==> config.mk <==
export PLATFORM = ihp-sg13g2
export DESIGN_NAME = hamming_tx_serializer
export DESIGN_NICKNAME = d
export VERILOG_FILES = /design/src/rtl/hamming_tx_serializer.sv
export SDC_FILE = /design/constraint.sdc
export NUM_CORES = 1
export LEC_CHECK = 0
export BUFFER_PORTS_ARGS = -buffer_cell sg13g2_buf_2
export CORE_UTILIZATION = 45
export CTS_CLUSTER_SIZE = 6
export DETAILED_ROUTE_END_ITERATION = 16
export PLACE_DENSITY = 0.66
export RECOVER_POWER = 50
export SYNTH_ARGS = -nofsm -noshare
export SYNTH_HDL_FRONTEND = slang
export SYNTH_SLANG_ARGS = --single-unit
==> constraint.sdc <==
create_clock -name clk -period 2.14 [get_ports clk]
set_input_delay 0.321 -clock clk [delete_from_list [all_inputs] [get_ports clk]]
set_output_delay 0.321 -clock clk [all_outputs]
set_load 0.005 [all_outputs]
==> src/rtl/hamming_tx_serializer.sv <==
// Serialises 12-bit Hamming codewords as start + LSB-first data + stop frames, holding one word ahead.
// Optional even-parity bit before STOP when HAMMING_TX_PARITY_EN is defined.
module hamming_tx_serializer #(
  parameter int CW_W         = 12,
  parameter int CLKS_PER_BIT = 4
) (
  input  logic            clk,
  input  logic            rst,
  input  logic [CW_W-1:0] s_data,
  input  logic            s_valid,
  output logic            s_ready,
  output logic            tx,
  output logic            tx_busy,
  output logic            frame_done
);

  localparam int CNT_W = (CLKS_PER_BIT > 1) ? $clog2(CLKS_PER_BIT) : 1;
  localparam int IDX_W = $clog2(CW_W);
  localparam logic [CNT_W-1:0] CNT_LAST = CNT_W'(CLKS_PER_BIT - 1);
  localparam logic [IDX_W-1:0] IDX_LAST = IDX_W'(CW_W - 1);

  typedef enum logic [2:0] {
    S_IDLE,
    S_START,
    S_DATA,
`ifdef HAMMING_TX_PARITY_EN
    S_PARITY,
`endif
    S_STOP
  } state_t;

  state_t            state, state_nxt;
  logic [CNT_W-1:0]  cnt, cnt_nxt;
  logic [IDX_W-1:0]  bidx, bidx_nxt;
  logic [CW_W-1:0]   shift, shift_nxt;
  logic [CW_W-1:0]   hold;
  logic              hold_full;
  logic              boundary, load, accept;
  logic              tx_nxt, busy_nxt, done_nxt;
`ifdef HAMMING_TX_PARITY_EN
  logic              par;
`endif

  assign s_ready  = ~hold_full;
  assign accept   = s_valid & ~hold_full;
  assign boundary = (cnt == CNT_LAST);

  always_ff @(posedge clk) begin
    if (rst) begin
      state <= S_IDLE;
    end else begin
      state <= state_nxt;
    end
  end

  always_comb begin
    state_nxt = state;
    load      = 1'b0;
    case (state)
      S_IDLE: begin
        if (hold_full) begin
          state_nxt = S_START;
          load      = 1'b1;
        end
      end
      S_START: if (boundary) state_nxt = S_DATA;
      S_DATA: begin
        if (boundary && bidx == IDX_LAST) begin
`ifdef HAMMING_TX_PARITY_EN
          state_nxt = S_PARITY;
`else
          state_nxt = S_STOP;
`endif
        end
      end
`ifdef HAMMING_TX_PARITY_EN
      S_PARITY: if (boundary) state_nxt = S_STOP;
`endif
      S_STOP: begin
        // Chain straight into the next frame so there is no idle gap.
        if (boundary) begin
          if (hold_full) begin
            state_nxt = S_START;
            load      = 1'b1;
          end else begin
            state_nxt = S_IDLE;
          end
        end
      end
      default: state_nxt = S_IDLE;
    endcase
  end

  always_comb begin
    cnt_nxt   = (state == S_IDLE || boundary) ? '0 : cnt + 1'b1;
    bidx_nxt  = bidx;
    shift_nxt = shift;
    if (state == S_START) begin
      bidx_nxt = '0;
    end else if (state == S_DATA && boundary) begin
      bidx_nxt = bidx + 1'b1;
    end
    if (load) begin
      shift_nxt = hold;
    end else if (state == S_DATA && boundary) begin
      shift_nxt = shift >> 1;
    end
  end

  // Outputs are registered from next-state values so tx is glitch-free.
  always_comb begin
    tx_nxt   = 1'b1;
    case (state_nxt)
      S_START:  tx_nxt = 1'b0;
      S_DATA:   tx_nxt = shift_nxt[0];
`ifdef HAMMING_TX_PARITY_EN
      S_PARITY: tx_nxt = par;
`endif
      default:  tx_nxt = 1'b1;
    endcase
    busy_nxt = (state_nxt != S_IDLE);
    done_nxt = (state_nxt == S_STOP) && (cnt_nxt == CNT_LAST);
  end

  always_ff @(posedge clk) begin
    if (rst) begin
      cnt        <= '0;
      bidx       <= '0;
      shift      <= '0;
      hold       <= '0;
      hold_full  <= 1'b0;
      tx         <= 1'b1;
      tx_busy    <= 1'b0;
      frame_done <= 1'b0;
    end else begin
      cnt        <= cnt_nxt;
      bidx       <= bidx_nxt;
      shift      <= shift_nxt;
      tx         <= tx_nxt;
      tx_busy    <= busy_nxt;
      frame_done <= done_nxt;
      if (accept) begin
        hold <= s_data;
      end
      if (load) begin
        hold_full <= 1'b0;
      end else if (accept) begin
        hold_full <= 1'b1;
      end
    end
  end

`ifdef HAMMING_TX_PARITY_EN
  always_ff @(posedge clk) begin
    if (rst) begin
      par <= 1'b0;
    end else if (load) begin
      par <= ^hold;
    end
  end
`endif

endmodule

==> ihp-sg13g2_excerpts/config.mk <==
# Some lines of ihp-sg13g2/config.mk
# A value set with ?= is a default, which the design's own settings replace.
export DONT_USE_CELLS += \
sg13g2_lgcp_1 \
sg13g2_sighold \
sg13g2_slgcp_1 \
sg13g2_dfrbp_2
export IO_PLACER_V ?= Metal2
export IO_PLACER_H ?= Metal3
export MIN_ROUTING_LAYER    ?= Metal2
export MAX_ROUTING_LAYER    ?= Metal5
==> ihp-sg13g2_excerpts/tech.lef <==
# Some lines of ihp-sg13g2/lef/sg13g2_tech.lef
LAYER Metal1
  TYPE ROUTING ;
  DIRECTION HORIZONTAL ;
  PITCH 0.42 ;
  WIDTH 0.16 ;
END Metal1
LAYER Metal2
  TYPE ROUTING ;
  DIRECTION VERTICAL ;
  PITCH 0.48 ;
  WIDTH 0.20 ;
END Metal2
LAYER Metal3
  TYPE ROUTING ;
  DIRECTION HORIZONTAL ;
  PITCH 0.42 ;
  WIDTH 0.20 ;
END Metal3
LAYER Metal4
  TYPE ROUTING ;
  DIRECTION VERTICAL ;
  PITCH 0.48 ;
  WIDTH 0.20 ;
END Metal4
LAYER Metal5
  TYPE ROUTING ;
  DIRECTION HORIZONTAL ;
  PITCH 0.42 ;
  WIDTH 0.20 ;
END Metal5
# Some lines of ihp-sg13g2/lef/sg13g2_stdcell.lef
SITE CoreSite
  CLASS CORE ;
  SIZE 0.48 BY 3.78 ;
END CoreSite
==> ihp-sg13g2_excerpts/setRC.tcl <==
# Some lines of ihp-sg13g2/setRC.tcl
# Resistance in kohm and capacitance in pF, per um of wire. Final timing uses extracted values instead.
set_layer_rc -layer Metal2 -resistance 2.53519E-03 -capacitance 1.69121E-04
set_layer_rc -layer Metal3 -resistance 1.54329E-03 -capacitance 1.82832E-04
set_layer_rc -layer Metal4 -resistance 6.31424E-04 -capacitance 1.66454E-04
set_layer_rc -layer Metal5 -resistance 6.84051E-04 -capacitance 8.57431E-05
set_wire_rc -signal -resistance 2.07259E-03 -capacitance 1.73072E-04
set_wire_rc -clock -resistance 2.48603E-03 -capacitance 1.44812E-04
==> ihp-sg13g2_excerpts/cells.lib <==
/* Parts of the Liberty data used for synthesis and timing (excerpt, values as in the source).
   Cells: for some kinds of gate, the type with the most total area after synthesis of the first
   run. It also covers part of the worst setup path after layout of the first run. Delay tables are
   given for some arcs of that path. Further tables are examples, with their first few index points
   only. Other cells, attributes and tables are omitted. */
/* ihp-sg13g2/lib/sg13g2_stdcell_typ_1p20V_25C.lib */
library (sg13g2_stdcell_typ_1p20V_25C) {
  delay_model : table_lookup;
  capacitive_load_unit (1,pf);
  leakage_power_unit : "1pW";
  time_unit : "1ns";
  voltage_unit : "1V";
  nom_temperature : 25;
  nom_voltage : 1.2;
  operating_conditions (sg13g2_stdcell_typ_1p20V_25C) {
    process : 1;
    temperature : 25;
    voltage : 1.2;
  }
  power_lut_template (POWER_7x7ds1) {
    variable_1 : input_transition_time;
    variable_2 : total_output_net_capacitance;
  }
  lu_table_template (TIMING_DELAY_7x7ds1) {
    variable_1 : input_net_transition;
    variable_2 : total_output_net_capacitance;
  }
  power_lut_template (passive_POWER_7x1ds1) {
    variable_1 : input_transition_time;
  }
  cell (sg13g2_a21oi_1) {
    area : 9.072;
    cell_leakage_power : 114.477;
    pin (Y) {
      direction : "output";
      function : "!((A1*A2)+B1)";
    }
    pin (A1) {
      direction : "input";
      capacitance : 0.00301392;
    }
    pin (A2) {
      direction : "input";
      capacitance : 0.00304949;
    }
    pin (B1) {
      direction : "input";
      capacitance : 0.00287829;
    }
  }
  cell (sg13g2_buf_1) {
    area : 7.2576;
    pin (X) {
      direction : "output";
      function : "A";
      timing () {
        related_pin : "A";
        timing_sense : positive_unate;
        timing_type : combinational;
        cell_fall (TIMING_DELAY_7x7ds1) {
          index_1 ("0.0186, 0.0966, 0.174, 0.3294, 0.6408, 1.263, 2.5074");
          index_2 ("0.001, 0.0234, 0.039, 0.0648, 0.108, 0.18, 0.3");
          values ( \
            "0.0526983, 0.107891, 0.142774, 0.200168, 0.296146, 0.455843, 0.722237", \
            "0.0854813, 0.142136, 0.177085, 0.234525, 0.330515, 0.491617, 0.756459", \
            "0.105421, 0.163464, 0.198522, 0.256115, 0.352066, 0.511884, 0.778005", \
            "0.132725, 0.194589, 0.229552, 0.287209, 0.383192, 0.54323, 0.809102", \
            "0.16867, 0.237272, 0.27227, 0.32979, 0.425438, 0.585066, 0.851331", \
            "0.212305, 0.292907, 0.329177, 0.387075, 0.482603, 0.641712, 0.908017", \
            "0.262584, 0.362418, 0.402889, 0.463657, 0.559591, 0.719389, 0.985341" \
          );
        }
      }
    }
    pin (A) {
      direction : "input";
      capacitance : 0.00226339;
    }
  }
  cell (sg13g2_dfrbpq_1) {
    area : 48.9888;
    cell_leakage_power : 510.516;
    pin (Q) {
      direction : "output";
      function : "IQ";
    }
    pin (CLK) {
      direction : "input";
      capacitance : 0.00276968;
      internal_power () {
        rise_power (passive_POWER_7x1ds1) {
          index_1 ("0.0186, 0.0966, 0.174");
          values ( \
            "0.0110468, 0.0106605, 0.0106869" \
          );
        }
      }
    }
    pin (D) {
      direction : "input";
      capacitance : 0.00141962;
    }
    pin (RESET_B) {
      direction : "input";
      capacitance : 0.00508666;
    }
    ff (IQ,IQN) {
      clear : "RESET_B'";
      clocked_on : "CLK";
      next_state : "D";
    }
  }
  cell (sg13g2_nand2_1) {
    area : 7.2576;
    cell_leakage_power : 81.2456;
    pin (Y) {
      direction : "output";
      function : "!(A*B)";
      timing () {
        related_pin : "B";
        timing_sense : negative_unate;
        timing_type : combinational;
        cell_rise (TIMING_DELAY_7x7ds1) {
          index_1 ("0.0186, 0.0966, 0.174, 0.3294, 0.6408, 1.263, 2.5074");
          index_2 ("0.001, 0.0234, 0.039, 0.0648, 0.108, 0.18, 0.3");
          values ( \
            "0.0264791, 0.090237, 0.133536, 0.204924, 0.324401, 0.523744, 0.855106", \
            "0.0522366, 0.133473, 0.178013, 0.249646, 0.36911, 0.568743, 0.899858", \
            "0.0659379, 0.1681, 0.217453, 0.29175, 0.411651, 0.610547, 0.942475", \
            "0.0840519, 0.222351, 0.284003, 0.369849, 0.497313, 0.699015, 1.03054", \
            "0.106256, 0.301444, 0.384298, 0.495999, 0.649235, 0.869541, 1.20945", \
            "0.131124, 0.403961, 0.522651, 0.673976, 0.877915, 1.15026, 1.53505", \
            "0.154918, 0.530652, 0.699457, 0.919187, 1.20134, 1.57142, 2.06205" \
          );
        }
      }
      internal_power () {
        related_pin : "B";
        rise_power (POWER_7x7ds1) {
          index_1 ("0.0186, 0.0966, 0.174");
          index_2 ("0.001, 0.0234, 0.039");
          values ( \
            "0.00191815, 0.00206323, 0.00203896", \
            "0.00176814, 0.00192937, 0.00193448", \
            "0.00188254, 0.00186873, 0.00190522" \
          );
        }
      }
    }
    pin (A) {
      direction : "input";
      capacitance : 0.00288593;
    }
    pin (B) {
      direction : "input";
      capacitance : 0.00297812;
    }
  }
}
After elaboration in Yosys (flattened, before gate mapping)
Cells that the tools add are included.
{ "word_totals": {"reg_bits": 37, "latch_bits": 0, "mem_bits_rw": 0, "romBits": 0, "inputBits": 15, "out_inout_bits": 4, "wordCells": 45, "memories": 0} }
{ "classes": {"add_sub_neg": 2, "n_mul": 0, "n_div": 0, "magnitude_cmp": 0, "eq_ne": 9, "shifts": 0, "muxes": 13, "bitwise": 2, "reduce_logical": 9} }
{ "ops": {"columns": ["op", "n"], "rows": [
  ["2-to-1 mux 12 bit", 2],
  ["equality test 3 x 2 -> 1 bit, second input constant", 4],
  ["2-to-1 mux 3 bit", 4],
  ["one-hot mux 3 bit (4 select lines)", 1],
  ["equality test 3 x 1 -> 1 bit, second input constant", 2],
  ["adder 4 x 1 -> 4 bit, second input constant", 1],
  ["equality test 2 bit, second input constant", 2],
  ["equality test 4 bit, second input constant", 1],
  ["one-hot mux 1 bit (2 select lines)", 2],
  ["OR reduction 2 bit", 2],
  ["logical AND 1 bit", 3],
  ["zero test 3 bit", 1],
  ["2-to-1 mux 1 bit", 3],
  ["nonzero test 3 bit", 1],
  ["adder 2 x 1 -> 2 bit, second input constant", 1],
  ["2-to-1 mux 2 bit", 1],
  ["nonzero test 2 bit", 1],
  ["AND 1 bit", 1],
  ["logical OR 1 bit", 1],
  ["inverter 1 bit", 1]
]} }

Depth between registers and ports, before layout
Gate-level depths: netlist of the first run.
{ "depth": {"ltp_word": 6, "ltp_mapped": 5, "mapped_depth_nobuf": 5} }

Worst setup path before layout of the first run
OpenSTA, ideal clock, no wires.
{ "synth_timing": {"path_kind": "register to register", "from": "register state[0]", "to": "register tx", "arrival_ns": 0.826, "t_required_ns": 2.011, "path_slack_ns": 1.186, "path_stages_with_launch": 6, "n_path_buf": 0, "synth_period_minus_slack_ns": 0.954, "cell_sequence": "dfrbpq_1 > nand2b_2 > nor2_2 > mux2_1 > o21ai_1 > a22oi_1"} }
{ "synth_via": {"elab_chain_len": 5, "elab_cells_between_ends": 16, "cone_classes": "eq/ne (5); mux (9); reduce/logical (2)"} }
{ "synth_lines": {"columns": ["item", "line", "source"], "rows": [
  ["from (decl)", "32", "state_t state, state_nxt;"],
  ["from (signal assigned)", "52", "state <= state_nxt;"],
  ["branches (longest 4 deep; another with one-hot mux 3 bit (4 select lines))", null, null],
  ["one-hot mux 1 bit (2 select lines) *", "113", "case (state_nxt)"],
  ["to (signal assigned)", "139", "tx <= tx_nxt;"],
  ["to (decl)", "12", "output logic tx,"]
]} }
Every way passes the cells marked *. The select of a mux whose other input is x is not followed.
A chain may end at the register's enable or synchronous reset.

Worst setup path in the final report of the first run
{ "layout_timing": {"from": "register state[0]", "to": "register shift[4]"} }
{ "layout_via": {"elab_chain_len": 3, "elab_cells_between_ends": 7, "cone_classes": "eq/ne (2); mux (2); reduce/logical (3)"} }
{ "layout_lines": {"columns": ["item", "line", "source"], "rows": [
  ["equality test 3 x 2 -> 1 bit (tied with other cells)", "59", "case (state)"],
  ["one-hot mux 1 bit (2 select lines) / logical AND 1 bit (equally long branches)", "59, 105", null],
  ["2-to-1 mux 12 bit / nonzero test 2 bit (equally long branches)", null, null],
  ["to (signal assigned)", "138", "shift <= shift_nxt;"],
  ["to (decl)", "35", "logic [CW_W-1:0] shift, shift_nxt;"]
]} }
Parallel ways exist; a longest one is shown, timed or not.

Use of the excerpt's cells after synthesis of the first run
{ "synth_cells_by_type": {"columns": ["cell", "n", "total_area_um2"], "rows": [
  ["dfrbpq_1", 36, 1763.6],
  ["nand2_1", 38, 275.8],
  ["a21oi_1", 23, 208.7],
  ["buf_1", 5, 36.3],
  ["other types (22)", 61, 638.2],
  ["total", 163, 2922.5]
]} }

Slew, load and delay along the final worst setup path of the first run
With extracted wires. A load is pins plus wire; the timer also models wire resistance, so a delay can differ from the table's value at that load.
{ "layout_path_start": {"path_kind": "register to register", "launch_clock_arrival_ns": 0.2204} }
{ "layout_path_arcs": {"columns": ["cell", "arc", "edge_in_out", "wire_delay_in_ns", "input_transition_ns", "fanout", "load_pF", "cell_delay_ns"], "rows": [
  ["dfrbpq_1", "CLK->Q", "rise->rise", 0.0000, 0.0386, 8, 0.0330, 0.2578],
  ["nand4_1", "D->Y", "rise->fall", 0.0003, 0.1393, 1, 0.0044, 0.1468],
  ["a21oi_1", "A2->Y", "fall->rise", 0.0000, 0.0976, 4, 0.0140, 0.1628],
  ["buf_1", "A->X", "rise->rise", 0.0001, 0.1408, 8, 0.0364, 0.1975],
  ["nor2_2", "A->Y", "rise->fall", 0.0004, 0.1539, 4, 0.0133, 0.0886],
  ["buf_1", "A->X", "fall->fall", 0.0001, 0.0599, 7, 0.0290, 0.1383],
  ["nand2_1", "B->Y", "fall->rise", 0.0002, 0.0958, 1, 0.0068, 0.0731],
  ["a21oi_1", "A2->Y", "rise->fall", 0.0001, 0.0535, 1, 0.0020, 0.0612]
]} }
{ "layout_capture": {"arrival_ns": 1.3477, "t_required_ns": 2.2398, "path_slack_ns": 0.8922} }

==> reports/qor.yml, run 1 <==
place:
  numPortBuffers: 18
  gp_congestion: 0.474
  post-place-ws_ps: 927
  place_inst: 219
  dp.final_hpwl_um: 3370
power:
  p_clk_share_pct: 23.0
  power_density_mw_per_mm2: 385
  switchingPower_mw: 0.206
  p_leak_nw: 173
  power_switching_share_pct: 15.4
  intPower_mw: 1.13
  peakVddDrop_mv: 8.05
  report.power.total_mw: 1.34
  combPwrFrac_pct: 5.7
  p_seq_share_pct: 71.3
routing:
  wl_per_cell_um: 18.9
  drc: 0
  dr.pass1.iters: 4
  totalWireLength_um: 4380
  vias_per_cell: 5.20
  first_iter_violations: 23
  vias: 1207
  ant_nets: 0
synth:
  syn_area_sq_mm: 0.00292
  ys.warnings.count: 1
  ys_types: 26
  synthCells: 163
  synth_top_flop_cell: "dfrbpq_1"
  synth_seq_cells: 36
  ys_seq_area_share_pct: 60.3
  syn_avg_cell_area_sq_um: 17.9
critical_path:
  path_cells: "nand4_1 > a21oi_1 > buf_1 > nor2_2 > buf_1 > nand2_1 > a21oi_1"
  crit_slowest_cell: "dfrbpq_1"
  worst-setup-path-type: "reg -> reg"
  cpPeakStageDelay_ps: 260
  end_kind: "flop"
  start_kind: "flop"
  crit_arrival_ps: 1350
  path_max_fanout: 8
  required_ps: 2240
finish:
  layout-drive-gt1-share_pct: 11.2
  final_cell_mix: "nand2_1, dfrbpq_1, tiehi"
  fin_nets: 245
  syn_to_final_growth_pct: 18.8
  mostFrequentLayoutCell: "nand2_1"
  diodes: 0
  fin_util_pct: 57.3
  nFillCells: 340
  fin_cells: 232
floorplanning:
  die_area_sq_mm: 0.0134
  fp-row-count: 20
  core-area_sq_mm: 0.00606
  pin_count: 19
  die_height_um: 116
  initial_utilization_pct: 48.2
  taps: 0
  die_x_um: 116
sta:
  hold_viol_final: 0
  slew_headroom_pct: 90.0
  finalSetupTns_ps: 0
  fin_ws_ps: 892
  period_minus_slack_ps: 1250
  min_period_over_period_pct: 58.3
  drv_fanout: 0
  tightest_slew_ps: 250
  finalSetupViolCount: 0
  grt_setup_unrepaired: "no"
  max_freq_ghz: 0.801
  final_max_slew_viol_count: 0
  clock_skew_ps: 4.81
grt:
  grt_pass1_vias: 1253
  grt_max_degree: 9
  grtUsageTotal_pct: 4.88
  antenna_found_initial: 0
  grt_pass1_wl_um: 7140
  gr-total-overflow: 0
cts:
  hold_buffers: 0
  cts_tree: "done"
  h-tree-depth: 3
  clk_pin_slew_ps: 40
  cts_resized: 0
  clockRootBuffer: "buf_4"
  cts_buffers: 9
  cts.path.max_buffers: 2
  cts.sinks: 36
  clk_latency_ps: 220
  cts_setup_buffers: 0
worst_hold_path:
  holdCritPathClass: "in -> reg"
run_status:
  status: "complete, no violations"
job:
  cap_viol_max_count: 0
[metrics by stage]
stage	hold WS (ps)	cell area (sq um)
detailed placement	294	3340
floorplan	275	3180
finish	248	3470
global placement	290	3340
global route	234	3470
CTS	238	3490
[Yosys cell counts, drive strengths merged, types with 2 or more instances]
| cell | n | area share [%] |
|---|---|---|
| a21oi | 24 | 7.6 |
| a22oi | 12 | 4.5 |
| buf | 7 | 2.5 |
| dfrbpq | 36 | 60 |
| inv | 2 | 0.37 |
| nand2 | 39 | 9.8 |
| nand2b | 6 | 2.0 |
| nor2 | 13 | 3.5 |
| nor2b | 4 | 1.2 |
| nor3 | 5 | 1.6 |
| xnor2 | 5 | 2.5 |
| xor2 | 2 | 0.99 |
[cell type report]
| cell class | count | area [sq um] | area share (%) |
|---|---|---|---|
| clock buffer | 9 | 131 | 3.76 |
| clock inverter | 4 | 21.8 | 0.627 |
| inverter | 2 | 10.9 | 0.313 |
| multi-input combinational | 117 | 1060 | 30.4 |
| sequential | 36 | 1760 | 50.8 |
| tie | 36 | 261 | 7.52 |
| timing repair buffer | 28 | 229 | 6.58 |
[path summary, 6_finish.rpt]
kind / startpoint / end / slack [ps] / cells after the start
max reg2reg: state[0]$_SDFF_PP0_ / shift[4]$_SDFFE_PP0P_ / 890 / 7
max: state[0]$_SDFF_PP0_ / shift[4]$_SDFFE_PP0P_ / 890 / 7
min: rst / state[0]$_SDFF_PP0_ / 250 / 2
min reg2reg: shift[2]$_SDFFE_PP0P_ / shift[2]$_SDFFE_PP0P_ / 300 / 2
[registers in the layout (all words and copies together), names as in the netlist]
register,cells
state,2
hold_full,1
frame_done,1
tx_busy,1
cnt,2
shift,12
tx,1
bidx,4
hold,12
[kinds of logic (layout without fill, tap and decap cells)]
family          after synthesis  count (layout)  synth area share [%]
compound gates               37              37                  12.4
other cells                   1              36                 0.248
xor+xnor                      7               7                  3.48
simple gates                 72              72                  20.0
buf+inv                       9              43                  2.92
flops                        36              36                  60.3
mux                           1               1                 0.621
[layer usage]
metal,routed length (um),GRT usage (%)
Metal3,1910,7.73
Metal5,0,0
Metal2,2400,12.4
Metal4,60,0
[power by group through the flow]
stage	Clock [mW]	Combinational, mW	Sequential (mW)
after floorplan	0	0.0532	0.960
after global placement	0	0.0752	0.963
after detailed placement	0	0.0774	0.963
after CTS	0.319	0.0779	0.952
after global routing	0.346	0.0857	0.954
final	0.308	0.0755	0.953
[worst max-delay path: cells and delay by family (launching register included)]
| kind | cells | cell delay, ps |
|---|---|---|
| DFF | 1 | 260 |
| AOI/OAI and AO/OA | 2 | 220 |
| and+or+nand+nor | 3 | 310 |
| buffers and inverters | 2 | 340 |
Power figures use the tool's default switching activity.
==> run 2: changes to the inputs <==
- clock period: 2.14 -> 1.2 ns (I/O delays scaled with it)
==> reports/qor.yml, run 2 (same netlist as run 1, synthesis figures left out) <==
grt:
  grt_pass1_vias: 1325  # +5.7%
  gr-total-overflow: 0  # unchanged
  grt_max_degree: 9  # unchanged
  grt_pass1_wl_um: 8000  # +12%
  antenna_found_initial: 0  # unchanged
  grtUsageTotal_pct: 5.48  # +0.59 points
floorplanning:
  core-area_sq_mm: 0.00606  # unchanged
  die_height_um: 116  # unchanged
  die_x_um: 116  # unchanged
  die_area_sq_mm: 0.0134  # unchanged
  initial_utilization_pct: 48.2  # unchanged
  fp-row-count: 20  # unchanged
  taps: 0  # unchanged
  pin_count: 19  # unchanged
critical_path:
  path_max_fanout: 8  # unchanged
  worst-setup-path-type: "reg -> reg"
  path_cells: "nand2b_1 > nor2_2 > buf_1 > buf_1 > a22oi_1 > a21oi_1"
  r2r_end: "shift[7]$_SDFFE_PP0P_"
  start_kind: "flop"
  reg2regPathDepth: 6  # -1
  required_ps: 1290  # -950 ps
  rr_startpoint: "state[0]$_SDFF_PP0_"
  reg2reg_slack_ps: 140  # -750 ps
  crit_arrival_ps: 1150  # -200 ps
  critPathMostFrequentCell: "buf_1"
  cpPeakStageDelay_ps: 220  # -40 ps
  crit_slowest_cell: "dfrbpq_2"
  end_kind: "flop"
finish:
  layout-drive-gt1-share_pct: 13.1  # +1.9 points
  top_regs: "hold: 12 flops, shift: 12 flops, bidx: 4 flops"
  final_area_sq_mm: 0.00353  # +1.6%
  nFillCells: 343  # +0.88%
  diodes: 0  # unchanged
  fin_cells: 237  # +2.2%
  fin_util_pct: 58.2  # +0.90 points
  final_cell_mix: "nand2_1, tiehi, dfrbpq_1"
  syn_to_final_growth_pct: 20.7
  fin_nets: 250  # +2.0%
  mostFrequentLayoutCell: "nand2_1"
sta:
  final_max_slew_viol_count: 0  # unchanged
  drv_fanout: 0  # unchanged
  slew_headroom_pct: 86.9  # -3.1 points
  finalSetupTns_ps: 0  # unchanged
  max_freq_ghz: 0.944  # +18%
  grt_setup_unrepaired: "no"
  hold_viol_final: 0  # unchanged
  clock_skew_ps: 3.70  # -1.11 ps
  period_minus_slack_ps: 1060  # -189 ps
  finalSetupViolCount: 0  # unchanged
  tightest_slew_ps: 328  # +78.5 ps
  min_period_over_period_pct: 88.3  # +30 points
cts:
  hold_buffers: 0  # unchanged
  cts_buffers: 9  # unchanged
  clk_latency_ps: 220  # about the same
  cts_tree: "done"
  cts.sinks: 36  # unchanged
  cts.path.max_buffers: 2  # unchanged
  h-tree-depth: 3  # unchanged
  clockRootBuffer: "buf_4"
  clk_pin_slew_ps: 40  # about the same
worst_hold_path:
  min_to: "hold[11]$_SDFFE_PP0P_"
  holdPathStages: 3  # +1
  holdCritPathClass: "in -> reg"
  holdCritStartpoint: "s_data[11]"
routing:
  totalWireLength_um: 4780  # +9.3%
  first_iter_violations: 70  # +200%
  wl_metal2_um: 2610  # +8.7%
  wl_per_cell_um: 20.2  # +7.0%
  vias_per_cell: 5.29  # +1.6%
  ant_nets: 0  # unchanged
  wl_metal4_um: 212  # +250%
  drc: 0  # unchanged
  vias: 1253  # +3.8%
  wl_metal3_um: 1960  # +2.5%
  dr.pass1.iters: 4  # unchanged
power:
  p_seq_share_pct: 70.9  # -0.4 points
  p_leak_nw: 169  # -1.9%
  intPower_mw: 2.02  # +79%
  power_switching_share_pct: 15.8  # +0.40 points
  switchingPower_mw: 0.379  # +84%
  combPwrFrac_pct: 5.9  # +0.2 points
  p_clk_share_pct: 23.2  # +0.2 points
  power_density_mw_per_mm2: 680  # +77%
  report.power.total_mw: 2.40  # +80%
  peakVddDrop_mv: 18.3  # +130%
place:
  dp.final_hpwl_um: 3690  # +9.6%
  placed_area_sq_mm: 0.00336  # +0.76%
  place_inst: 221  # +0.91%
  numPortBuffers: 18  # unchanged
  gp_congestion: 0.471  # -0.57%
job:
  cap_viol_max_count: 0  # unchanged
run_status:
  status: "complete, no violations"
[run 2: cell count changes in the layout (fill, tap and decap cells not counted)]
cell and change:
a21oi_1 -1, a21oi_2 +1, buf_1 +3, buf_2 +1, buf_4 +1, dfrbpq_1 -2, dfrbpq_2 +2
[run 2: metal layers]
layer / vias up / part of all wire (%) / track usage [%]
Metal4: 0 / 4.4 / 0
Metal3: 33 / 41 / 7.68
Metal1: 688 / - / -
Metal2: 532 / 55 / 15.2
Metal5: - / 0 / 0
[run 2: worst max path at each step]
stage,startpoint,end,cells after the start
final,state[0]$_SDFF_PP0_,shift[7]$_SDFFE_PP0P_,6
after detailed placement,state[0]$_SDFF_PP0_,tx$_SDFF_PP1_,5
after global routing,cnt[0]$_SDFF_PP0_,tx$_SDFF_PP1_,6
after floorplan,state[0]$_SDFF_PP0_,tx$_SDFF_PP1_,5
after global placement,state[0]$_SDFF_PP0_,tx$_SDFF_PP1_,5
after CTS,state[0]$_SDFF_PP0_,tx$_SDFF_PP1_,5
[run 2: power by group through the flow]
stage / sequential, mW / clock, mW / combinational, mW
6_report: 1.70 / 0.555 / 0.142
5_1_grt: 1.70 / 0.639 / 0.163
4_1_cts: 1.70 / 0.579 / 0.145
3_5_place_dp: 1.72 / 0 / 0.144
3_3_place_gp: 1.72 / 0 / 0.137
2_1_floorplan: 1.71 / 0 / 0.0948
[run 2: final cells by class]
class | count | area (sq um) | share of cell area (%)
flip-flops and latches | 36 | 1770 | 50.1
multi-input cells | 117 | 1060 | 30.1
repair buffers | 33 | 274 | 7.77
tie cells | 36 | 261 | 7.41
clock buffers | 9 | 131 | 3.70
clock inverters | 4 | 21.8 | 0.617
inverters | 2 | 10.9 | 0.309
[run 2: per-stage QoR]
step / setup WS (ps) / hold slack, ps
6_report: 141 / 127
5_1_grt: 32.1 / 111
4_1_cts: 109 / 115
3_5_place_dp: 122 / 292
3_3_place_gp: 183 / 290
2_1_floorplan: 246 / 239
[run 2: worst max-delay path, delay by kind of cell (launching register included)]
kind	cells	cell delay, ps
simple gates	2	290
buf+inv	2	260
flops	1	220
compound gates	2	160
[run 2: what timing repair did]
action                                  in CTS  in global routing
setup buffers                                0                  3
gates resized for setup                      0                  2
endpoints found under the setup margin       0                  1
==> run 3: changes to the inputs <==
- BUFFER_PORTS_ARGS: -buffer_cell sg13g2_buf_2 -> -buffer_cell sg13g2_buf_4
- REMOVE_ABC_BUFFERS: unset -> 1
==> reports/qor.yml, run 3 (same netlist as run 1, synthesis figures left out) <==
critical_path:
  cpPeakStageDelay_ps: 270  # +50 ps
  required_ps: 1300  # about the same
  crit_arrival_ps: 1230  # +80 ps
  start_kind: "flop"
  end_kind: "flop"
  path_cells: "nand4_1 > a21oi_2 > buf_1 > a22oi_1 > a21oi_1"
  worst-setup-path-type: "reg -> reg"
  crit_slowest_cell: "dfrbpq_1"
  path_max_fanout: 7  # -1
cts:
  h-tree-depth: 3  # unchanged
  clk_pin_slew_ps: 40  # about the same
  cts_tree: "done"
  clk_latency_ps: 220  # about the same
  cts.path.max_buffers: 2  # unchanged
  hold_buffers: 0  # unchanged
  cts_resized: 0  # unchanged
  cts_buffers: 9  # unchanged
  cts.sinks: 36  # unchanged
  clockRootBuffer: "buf_4"
  cts_setup_buffers: 0  # unchanged
grt:
  grt_pass1_vias: 1346  # +1.6%
  gr-total-overflow: 0  # unchanged
  grt_pass1_wl_um: 7960  # -0.45%
  globalRoute.busiestLayer: "Metal2"
  antenna_found_initial: 0  # unchanged
  grtUsageTotal_pct: 5.47  # -0.0075 points
  grtUsagemetal4_pct: 0.0350  # +0.035 points
  grt_max_degree: 9  # unchanged
  metal3_usage_pct: 8.49  # +0.81 points
  grt_use_metal2_pct: 14.1  # -1.2 points
routing:
  wl_per_cell_um: 20.3  # +0.70%
  wl_metal3_um: 2110  # +7.8%
  first_iter_violations: 40  # -43%
  wl_metal4_um: 60  # -72%
  vias_per_cell: 5.27  # -0.36%
  wl_metal2_um: 2680  # +2.8%
  totalWireLength_um: 4860  # +1.5%
  vias: 1259  # +0.48%
  drc: 0  # unchanged
  ant_nets: 0  # unchanged
  dr.pass1.iters: 4  # unchanged
place:
  numPortBuffers: 18  # unchanged
  dp.final_hpwl_um: 3850  # +4.2%
  post-place-ws_ps: 63.1  # -58.5 ps
  gp_congestion: 0.472  # +0.13%
  placed_area_sq_mm: 0.00349  # +3.7%
finish:
  fin_nets: 252  # +0.80%
  top_regs: "hold: 12 flops, shift: 12 flops, bidx: 4 flops"
  layout-drive-gt1-share_pct: 12.1  # -0.95 points
  syn_to_final_growth_pct: 24.6
  final_area_sq_mm: 0.00364  # +3.2%
  mostFrequentLayoutCell: "nand2_1"
  final_cell_mix: "nand2_1, dfrbpq_1, tiehi"
  fin_util_pct: 60.1  # +1.9 points
  diodes: 0  # unchanged
sta:
  final_max_slew_viol_count: 0  # unchanged
  period_minus_slack_ps: 1130  # +68.2 ps
  finalSetupTns_ps: 0  # unchanged
  min_period_over_period_pct: 94.0  # +5.7 points
  hold_viol_final: 0  # unchanged
  max_freq_ghz: 0.887  # -6.1%
  holdWs_ps: 117  # -9.47 ps
  tightest_slew_ps: 173  # -155 ps
  drv_fanout: 0  # unchanged
  finalSetupViolCount: 0  # unchanged
  slew_headroom_pct: 93.1  # +6.2 points
  fin_ws_ps: 72.6  # -68.2 ps
  clock_skew_ps: 4.40  # +0.706 ps
  grt_setup_unrepaired: "yes"
floorplanning:
  pin_count: 19  # unchanged
  die_height_um: 116  # unchanged
  die_area_sq_mm: 0.0134  # unchanged
  initial_utilization_pct: 48.2  # unchanged
  core-area_sq_mm: 0.00606  # unchanged
  fp-row-count: 20  # unchanged
  die_x_um: 116  # unchanged
  taps: 0  # unchanged
power:
  peakVddDrop_mv: 10.5  # -43%
  p_leak_nw: 166  # -2.3%
  power_density_mw_per_mm2: 664  # -2.3%
worst_hold_path:
  holdCritPathClass: "in -> reg"
run_status:
  status: "complete, no violations"
job:
  cap_viol_max_count: 0  # unchanged
==> run 3: cell types whose count changed in the layout (fill, tap and decap cells not counted), sizes merged <==
cell / delta
buf: -2
dlygate4sd2: +4
==> run 3: area by class of cell <==
| type | count | area (sq um) |
|---|---|---|
| timing repair buffer | 35 | 386 |
| clock inverter | 4 | 21.8 |
| multi-input combinational | 117 | 1070 |
| tie | 36 | 261 |
| fill | 329 | 2420 |
| inverter | 2 | 10.9 |
| sequential | 36 | 1760 |
| clock buffer | 9 | 131 |
==> run 3: worst paths after layout <==
| kind | end | slack [ps] | start | depth (start not counted) |
|---|---|---|---|---|
| worst max-delay path | shift[5]$_SDFFE_PP0P_ | 70 | state[1]$_SDFF_PP0_ | 5 |
| worst min-delay path | cnt[1]$_SDFF_PP0_ | 120 | rst | 2 |
| worst max register to register | shift[5]$_SDFFE_PP0P_ | 70 | state[1]$_SDFF_PP0_ | 5 |
| worst min register to register | shift[11]$_SDFFE_PP0P_ | 300 | hold[11]$_SDFFE_PP0P_ | 2 |
==> run 3: per-stage QoR <==
stage / power, mW / cells
floorplan: 1.79 / 191
finish: 2.42 / 239
detailed placement: 1.88 / 226
global route: 2.50 / 239
global placement: 1.87 / 226
CTS: 2.44 / 239
==> run 3: critical path, delay by kind of cell (launching register included) <==
| family | cells | cell delay (ps) |
|---|---|---|
| AND/OR/NAND/NOR | 1 | 180 |
| buffers and inverters | 1 | 180 |
| flip-flops | 1 | 270 |
| AO/OA/AOI/OAI | 3 | 380 |
==> run 3: layer usage <==
metal | share of wire (%) | vias up
Metal5 | 0 | -
Metal2 | 55 | 553
Metal3 | 44 | 13
Metal4 | 1.2 | 0
Metal1 | - | 693
==> run 3: power by group <==
group / switching [mW] / internal (mW)
Sequential: 0.0206 / 1.68
Clock: 0.277 / 0.284
Combinational: 0.0878 / 0.0693
